==> src/rtl/sa_ctrl_param.sv <==
// N x N systolic-array input controller: issues A/B operand addresses, steers returned
// words into row/column FIFOs, then staggers the FIFO read enables on and off diagonally.

module sa_ctrl_lane #(
  parameter int LANE = 0,
  parameter int CW   = 3
) (
  input  logic          i_ramp_on,
  input  logic          i_ramp_off,
  input  logic          i_stream,
  input  logic [CW-1:0] i_k,
  input  logic          i_tok_v,
  input  logic [CW-1:0] i_tok_ch,
  output logic          o_ren,
  output logic          o_wen
);
  localparam logic [CW-1:0] ID = CW'(LANE);

  assign o_ren = i_stream | (i_ramp_on & (ID <= i_k)) | (i_ramp_off & (ID > i_k));
  assign o_wen = i_tok_v & (i_tok_ch == ID);
endmodule

module sa_ctrl_param #(
  parameter int N      = 8,
  parameter int AW     = 10,
  parameter int RD_LAT = 1
) (
  input  logic          clk,
  input  logic          rst,
  input  logic          start,
  input  logic [AW-1:0] addr_mtxA,
  input  logic [AW-1:0] addr_mtxB,
  input  logic [N-1:0]  fullR,
  input  logic [N-1:0]  fullC,
  input  logic [N-1:0]  emptyR,
  input  logic [N-1:0]  emptyC,
  output logic [AW-1:0] ad1,
  output logic [AW-1:0] ad2,
  output logic [N-1:0]  wen_row,
  output logic [N-1:0]  wen_col,
  output logic [N-1:0]  ren_row,
  output logic [N-1:0]  ren_col,
  output logic          busy,
  output logic          done,
  output logic          ovf
);
  localparam int CW = $clog2(N);
  localparam logic [CW-1:0] KL = CW'(N-1);
  localparam logic [CW-1:0] KO = CW'(N-2);
  localparam logic [1:0]    DL = 2'((RD_LAT > 0) ? RD_LAT-1 : 0);

  typedef enum logic [2:0] {
    S_IDLE, S_LOAD, S_DRAIN, S_RAMP_ON, S_STREAM, S_RAMP_OFF, S_DONE
  } state_t;

  state_t          r_state, w_nxt;
  logic [AW-1:0]   r_baseA, r_baseB, r_ad1, r_ad2;
  logic [CW-1:0]   r_ch, r_idx, r_k;
  logic [1:0]      r_dcnt;
  logic            r_vld_pipe [RD_LAT:0];
  logic [CW-1:0]   r_ch_pipe  [RD_LAT:0];
  logic [N-1:0]    r_ren;
  logic            r_busy, r_done, r_ovf;

  logic [N-1:0]    w_ren, w_wen;
  logic [AW-1:0]   w_off;
  logic            w_accept, w_stall, w_issue, w_last;
  logic            w_ramp_on, w_ramp_off, w_stream;

  assign w_accept   = (r_state == S_IDLE) & start;
  assign w_stall    = fullR[r_ch] | fullC[r_ch];
  assign w_issue    = (r_state == S_LOAD) & ~w_stall;
  assign w_last     = w_issue & (r_ch == KL) & (r_idx == KL);
  assign w_off      = AW'(r_ch) * AW'(N) + AW'(r_idx);
  assign w_ramp_on  = (r_state == S_RAMP_ON);
  assign w_ramp_off = (r_state == S_RAMP_OFF);
  assign w_stream   = (r_state == S_STREAM);

  // Lanes decode the write token and the diagonal read-enable ramp per channel.
  for (genvar g = 0; g < N; g++) begin : g_lane
    sa_ctrl_lane #(.LANE(g), .CW(CW)) u_lane (
      .i_ramp_on (w_ramp_on),
      .i_ramp_off(w_ramp_off),
      .i_stream  (w_stream),
      .i_k       (r_k),
      .i_tok_v   (r_vld_pipe[RD_LAT]),
      .i_tok_ch  (r_ch_pipe[RD_LAT]),
      .o_ren     (w_ren[g]),
      .o_wen     (w_wen[g])
    );
  end

  always_comb begin
    w_nxt = r_state;
    case (r_state)
      S_IDLE:     if (start) w_nxt = S_LOAD;
      S_LOAD:     if (w_last) w_nxt = (RD_LAT > 0) ? S_DRAIN : S_RAMP_ON;
      S_DRAIN:    if (r_dcnt == DL) w_nxt = S_RAMP_ON;
      S_RAMP_ON:  if (r_k == KL) w_nxt = S_STREAM;
      S_STREAM:   if (emptyR[0] | emptyC[0]) w_nxt = S_RAMP_OFF;
      S_RAMP_OFF: if (r_k == KO) w_nxt = S_DONE;
      S_DONE:     w_nxt = S_IDLE;
      default:    w_nxt = S_IDLE;
    endcase
  end

  always_ff @(posedge clk or negedge rst) begin
    if (!rst) begin
      r_state <= S_IDLE;
      r_baseA <= '0;
      r_baseB <= '0;
      r_ad1   <= '0;
      r_ad2   <= '0;
      r_ch    <= '0;
      r_idx   <= '0;
      r_k     <= '0;
      r_dcnt  <= '0;
      r_ren   <= '0;
      r_busy  <= 1'b0;
      r_done  <= 1'b0;
      r_ovf   <= 1'b0;
      for (int i = 0; i <= RD_LAT; i++) begin
        r_vld_pipe[i] <= 1'b0;
        r_ch_pipe[i]  <= '0;
      end
    end else begin
      r_state <= w_nxt;
      if (w_accept) begin
        r_baseA <= addr_mtxA;
        r_baseB <= addr_mtxB;
        r_ch    <= '0;
        r_idx   <= '0;
        r_ovf   <= 1'b0;
      end else begin
        if (|(w_wen & (fullR | fullC))) r_ovf <= 1'b1;
        if (w_issue) begin
          r_ad1 <= r_baseA + w_off;
          r_ad2 <= r_baseB + w_off;
          if (r_idx == KL) begin
            r_idx <= '0;
            r_ch  <= (r_ch == KL) ? '0 : r_ch + 1'b1;
          end else begin
            r_idx <= r_idx + 1'b1;
          end
        end
      end
      // Token stage 0 lines up with the registered address; the last stage with returned data.
      r_vld_pipe[0] <= w_issue;
      r_ch_pipe[0]  <= r_ch;
      for (int i = 1; i <= RD_LAT; i++) begin
        r_vld_pipe[i] <= r_vld_pipe[i-1];
        r_ch_pipe[i]  <= r_ch_pipe[i-1];
      end
      if (r_state != w_nxt) r_k <= '0;
      else if (w_ramp_on | w_ramp_off) r_k <= r_k + 1'b1;
      if (r_state != w_nxt) r_dcnt <= '0;
      else if (r_state == S_DRAIN) r_dcnt <= r_dcnt + 1'b1;
      // Status and read enables are presented one cycle after the state, like the addresses.
      r_ren  <= w_ren;
      r_busy <= (r_state != S_IDLE);
      r_done <= (r_state == S_DONE);
    end
  end

  assign ad1     = r_ad1;
  assign ad2     = r_ad2;
  assign wen_row = w_wen;
  assign wen_col = w_wen;
  assign ren_row = r_ren;
  assign ren_col = r_ren;
  assign busy    = r_busy;
  assign done    = r_done;
  assign ovf     = r_ovf;
endmodule
==> config.mk <==
export PLATFORM = ihp-sg13g2
export DESIGN_NAME = sa_ctrl_param
export DESIGN_NICKNAME = d
export VERILOG_FILES = /design/src/rtl/sa_ctrl_param.sv
export SDC_FILE = /design/constraint.sdc
export NUM_CORES = 1
export LEC_CHECK = 0
export BUFFER_PORTS_ARGS = -buffer_cell sg13g2_buf_2
export CORE_MARGIN = 20
export CORE_UTILIZATION = 58
export CTS_BUF_LIST = sg13g2_buf_4 sg13g2_buf_8 sg13g2_buf_16
export DETAILED_ROUTE_END_ITERATION = 8
export GPL_ROUTABILITY_DRIVEN = 0
export PLACE_DENSITY = 0.87
export SLEW_MARGIN = 10
export SYNTH_ARGS = -nofsm -noshare
export SYNTH_HDL_FRONTEND = slang
export SYNTH_SLANG_ARGS = --single-unit
export TNS_END_PERCENT = 20
==> constraint.sdc <==
create_clock -name clk -period 3.4 [get_ports clk]
set_clock_uncertainty 0.05 [all_clocks]
set_input_delay 0.68 -clock clk [delete_from_list [all_inputs] [get_ports clk]]
set_output_delay 0.68 -clock clk [all_outputs]
set_load 0.01 [all_outputs]
Yosys cells after proc, flatten, opt, wreduce, memory -nomap -nowiden. Cells that the tools add are included. Widths: inputs -> output; s select.

Logic and storage cells: 141. Latch bits: 0. Memories kept: 0. Bits in registers: 73. ROM bits: 0. RAM bits: 0. Output and inout port bits: 55. Input bits: 55.

Reduce and logical (&&, ||, !) cells: 12. Multiply operators: 0. Multiplexer cells: 24. Equal/unequal tests: 18. Divide/modulo/power cells: 0. Shifts and indexed selects: 0. Add/sub/neg operators: 7. Bitwise gates (word level): 48. $lt $le $gt $ge: 15.

Operator list (number): $mux 3 (15); $eq 3x3->1 const B (11); $and 1x1->1 (26); $add 10x7->10 (2); $or 1x1->1 (18); $pmux 3 s6 (1); $eq 3x2->1 const B (4); $gt 3x3->1 const A (4); $le 3x3->1 const A (4); $reduce_bool 2->1 (5); $add 3x1->3 const B (3); $and 8x8->8 (1); $or 8x8->8 (1); $reduce_or 8->1 (1); $add 6x3->7 (1); $bmux 1 s3 (2); $eq 3x1->1 const B (2); $gt 2x3->1 const A (2); $le 2x3->1 const A (2); $logic_not 3->1 (2); $lt 3x4->1 const B (1); $mux 1 (4); $mux 2 (2); $reduce_and 2->1 (2); 7 further kinds (8).

Depth between registers and ports, before layout.
Word-level depth: 11. Gate-level depth with buffers: 8. Depth with buffers taken out: 6.

By module. A second synthesis with hierarchy kept.

Cell total of the unflattened synthesis: 398. Area total of the unflattened synthesis: 6952.7 sq um.

Modules (own cells, without submodules): sa_ctrl_param (cells each 355, sequential area each 3576.2 sq um, area an instance 6462.8 sq um, times used 1); sa_ctrl_lane (g_lane[2].u_lane) (cells each 7, sequential area each 0.0 sq um, area an instance 79.8 sq um, times used 1); sa_ctrl_lane (g_lane[3].u_lane) (cells each 6, sequential area each 0.0 sq um, area an instance 70.8 sq um, times used 1); sa_ctrl_lane (g_lane[1].u_lane) (cells each 6, sequential area each 0.0 sq um, area an instance 68.9 sq um, times used 1); sa_ctrl_lane (g_lane[5].u_lane) (cells each 6, sequential area each 0.0 sq um, area an instance 65.3 sq um, times used 1); sa_ctrl_lane (g_lane[7].u_lane) (cells each 5, sequential area each 0.0 sq um, area an instance 59.9 sq um, times used 1); sa_ctrl_lane (g_lane[6].u_lane) (cells each 5, sequential area each 0.0 sq um, area an instance 58.1 sq um, times used 1); sa_ctrl_lane (g_lane[4].u_lane) (cells each 5, sequential area each 0.0 sq um, area an instance 49.0 sq um, times used 1); sa_ctrl_lane (g_lane[0].u_lane) (cells each 3, sequential area each 0.0 sq um, area an instance 38.1 sq um, times used 1).

Least setup slack after synthesis. No wires, ideal clock.

Path type: input -> register. Start: input port fullC[7]. End: register r_ch[1]. Arrival time: 1.461 ns. Path buffers: 1. Library setup time: 0.124 ns. Stages: 7. Data required time: 3.226 ns. Path slack: 1.765 ns. Path through: nor2_1 > mux4_1 > a22oi_1 > buf_2 > nor3_1 > xnor2_1 > nor2_1.

Word-level cells in the longest chain between the ends: 7.

Ends and longest elaborated chain: from (decl) (line 34) `input logic [N-1:0] fullC,`; $bmux 1 s3 (line 71) `assign w_stall = fullR[r_ch] | fullC[r_ch];`; $mux 1 (not written as such) (line 71); $or 1x1->1 (line 71); $not 1->1 (line 72) `assign w_issue = (r_state == S_LOAD) & ~w_stall;`; $and 1x1->1 (line 72); $reduce_bool 2->1 (no source line); $reduce_and 2->1 (no source line); to (signal assigned) (line 141) `r_ch <= (r_ch == KL) ? '0 : r_ch + 1'b1;`; to (decl) (line 58) `logic [CW-1:0] r_ch, r_idx, r_k;`.

No other way between the ends. The select of a mux whose other input is x is not followed. A chain may end at the register's enable or synchronous reset.

Final worst setup path.
Start: register r_ch_pipe[5] (netlist bit). End: output port wen_col[0].

Word-level cells in the longest chain between the ends: 2.

Ends and longest elaborated chain: from (decl) (line 61) `logic [CW-1:0] r_ch_pipe [RD_LAT:0];`; from (signal, indexed assignment) (line 152) `r_ch_pipe[i] <= r_ch_pipe[i-1];`; $logic_not 3->1 (line 20) `assign o_wen = i_tok_v & (i_tok_ch == ID);`; $and 1x1->1 (line 20); to (decl) (line 40) `output logic [N-1:0] wen_col,`.

No other way between the ends.

==> results.toml <==
[outcome]
status = "finished, violations left"
violations = "fanout limit"

[logic_synthesis]
synth-compound-area-share = 0.0983
synth_nets = 469
ys_types = 30
synthXorXnorAreaFrac = 0.0762
yosysWarningCount = 1
synth_top_cell_by_area = "dfrbpq_1"
synth_comb_area_leader = "simple AND/OR/NAND/NOR gates"
synth_top_cell_area_share = 0.507
synth_area_sq_mm = 0.00705
synth_ff_type = "dfrbpq_1"
synth_cells = 414
synthTopCellsByArea = "dfrbpq_1 (51%), xnor2_1 (6.0%), mux2_1 (5.4%), o21ai_1 (5.4%), nand2_1 (4.4%)"
synth_seq_cells = 73
avgSynthCellArea_sq_um = 17.0
muxShareOfSynthArea = 0.0649
yosys.area_share.simple = 0.193
yosysSeqAreaShare = 0.507

[layout]
n_fill_cell = 487
diodes = 0
postLayoutCoreUtil = 0.735
finalNonFillerCells = 522
area_growth_pct = 21.4
drive_gt1_frac = 0.218
stdcell_area_sq_mm = 0.00855
nets = 572

[global_route]
grt_max_degree = 17
grt_pass1_wl_mm = 21.6
grt_pass1_vias = 3199
antenna_found_initial = 0
overflow = 0
track_usage = 0.0866

[worst_setup_path]
end_kind = "primary output"
worstSetupPathType = "register to primary output"
start_kind = "register"
r2r_start = "r_state[0]$_DFF_PN0_"
startpoint = "r_ch_pipe[5]$_DFF_PN0_"
crit_required_ns = 2.67
critical_path_arrival_ns = 1.14
cp_max_fo = 5
r2r_slack_ns = 1.57

[timing]
tightest_slew_ns = 0.338
drv_fanout = 1
setup-violations-final = 0
maxSlewHeadroom = 0.865
timing.hold.ws_ns = 0.144
hold_viol_final = 0
finalCritPeriodShare = 0.550
period_minus_slack_ns = 1.87
fmax_mhz = 534
tns_ns = 0
rsz0062_at_grt = "false"
slew_violations = 0

[detailed_routing]
drt-initial-drc-count = 208
num_vias = 3269
wl_per_cell_um = 27.4
ant_nets = 0
drtPass1Iterations = 4
wl_metal3_mm = 5.87
dr_wl_metal4_um = 595
routed_wl_mm = 14.3
drt-metal2-wl_mm = 7.84
drc_errors = 0
viasPerCell = 6.26

[hold_path]
hp-start = "r_ch_pipe[1]$_DFF_PN0_"
hold_class = "register to register"

[clocking]
clk_pin_slew_ns = 0.03
h-tree-depth = 4
cts_setup_buffers = 0
clock_path_buffers = 2
worstSkewPairLatency_ns = 0.46
clockRootBuffer = "buf_4"
cts_hold_buf = 0
post_cts_resized = 0
clock_sinks = 73
cts_tree = "done"
cts_buffers = 17

[placed_design]
io_buffers = 95
dp_cells = 498
dpl.hpwl_mm = 10.7
placed_area_sq_mm = 0.00778

[floorplanning]
die_h_um = 150
dieArea_sq_mm = 0.0226
io_pins = 110
die_x_um = 150
initial_utilization = 0.606
rows = 28
core_sq_mm = 0.0116
tapCellCount = 0

[pwr]
p_per_area_mw_per_mm2 = 424
vdd_ir_drop_max_mv = 5.02
p_leak_uw = 0.261

[flow_run]
drv_cap = 0
## cells in the mapped netlist (all sizes together) (13+ instances only)
library cell  count
xnor2            29
mux2             21
nor3             14
nand3            18
nor2             39
nand2            43
dfrbpq           73
o21ai            42
a21oi            13
buf              41
inv              13
## report_power, final
group / switching (uW) / internal (uW)
combinational: 436 / 403
sequential: 185 / 1600
clock: 286 / 724
total: 907 / 2720
## area by class of cell
cell class | instances | area [sq um] | area share
flip-flops and latches | 73 | 3580 | 0.418
clock inverters | 7 | 38.1 | 0.00445
multi-input cells | 287 | 3050 | 0.357
repair buffers | 125 | 1080 | 0.126
clock buffers | 17 | 740 | 0.0865
inverters | 13 | 70.8 | 0.00827
## final timing paths
check	endpoint	cells after the start
max	wen_col[0]	4
min	r_ch_pipe[4]$_DFF_PN0_	0
max reg2reg	ad1[9]$_DFFE_PN0P_	8
min reg2reg	r_ch_pipe[4]$_DFF_PN0_	0
max in group asynchronous	r_baseA[8]$_DFFE_PN0P_	4
min in group asynchronous	ren_col[5]$_DFF_PN0_	1
## cell usage in the layout (no fill, tap or decap), drive strengths merged, types with 13 or more instances in the layout
master | netlist | routed
buf | 41 | 142
dfrbpq | 73 | 73
nand2 | 43 | 43
o21ai | 42 | 42
nor2 | 39 | 39
xnor2 | 29 | 29
mux2 | 21 | 21
inv | 13 | 20
nand3 | 18 | 18
nor3 | 14 | 14
a21oi | 13 | 13
## registers in the layout, indices dropped and copies added (netlist names)
signal	flops
ad1	10
ad2	10
busy	1
done	1
ovf	1
r_baseA	10
r_baseB	10
r_ch	3
r_ch_pipe	6
r_dcnt	2
r_idx	3
r_k	3
r_state	3
r_vld_pipe	2
ren_col	8
## per-layer routing
| layer | part of all wire | track usage |
|---|---|---|
| Metal2 | 0.55 | 0.235 |
| Metal3 | 0.41 | 0.122 |
| Metal4 | 0.042 | 0.00270 |
| Metal5 | 0 | 0 |
## cells by family (layout without fill, tap and decap cells)
group | after synthesis | in the layout
simple gates | 157 | 157
flops | 73 | 73
compound gates | 70 | 70
buf+inv | 54 | 162
xor+xnor | 37 | 37
mux | 23 | 23
## critical path, cell delays in order (launching register included)
cell and delay (ns):
dfrbpq_1 0.21, inv_1 0.07, nand2_1 0.12, nor3_1 0.15, buf_2 0.13
## stage by stage
step                worst slack [ns]  total power [uW]
CTS                             1.53              3640
floorplan                       1.76              2320
finish                          1.53              3630
global route                    1.44              3790
detailed placement              1.38              2610
global placement                1.43              2560
Note: power is estimated with default switching activity, not from simulation.
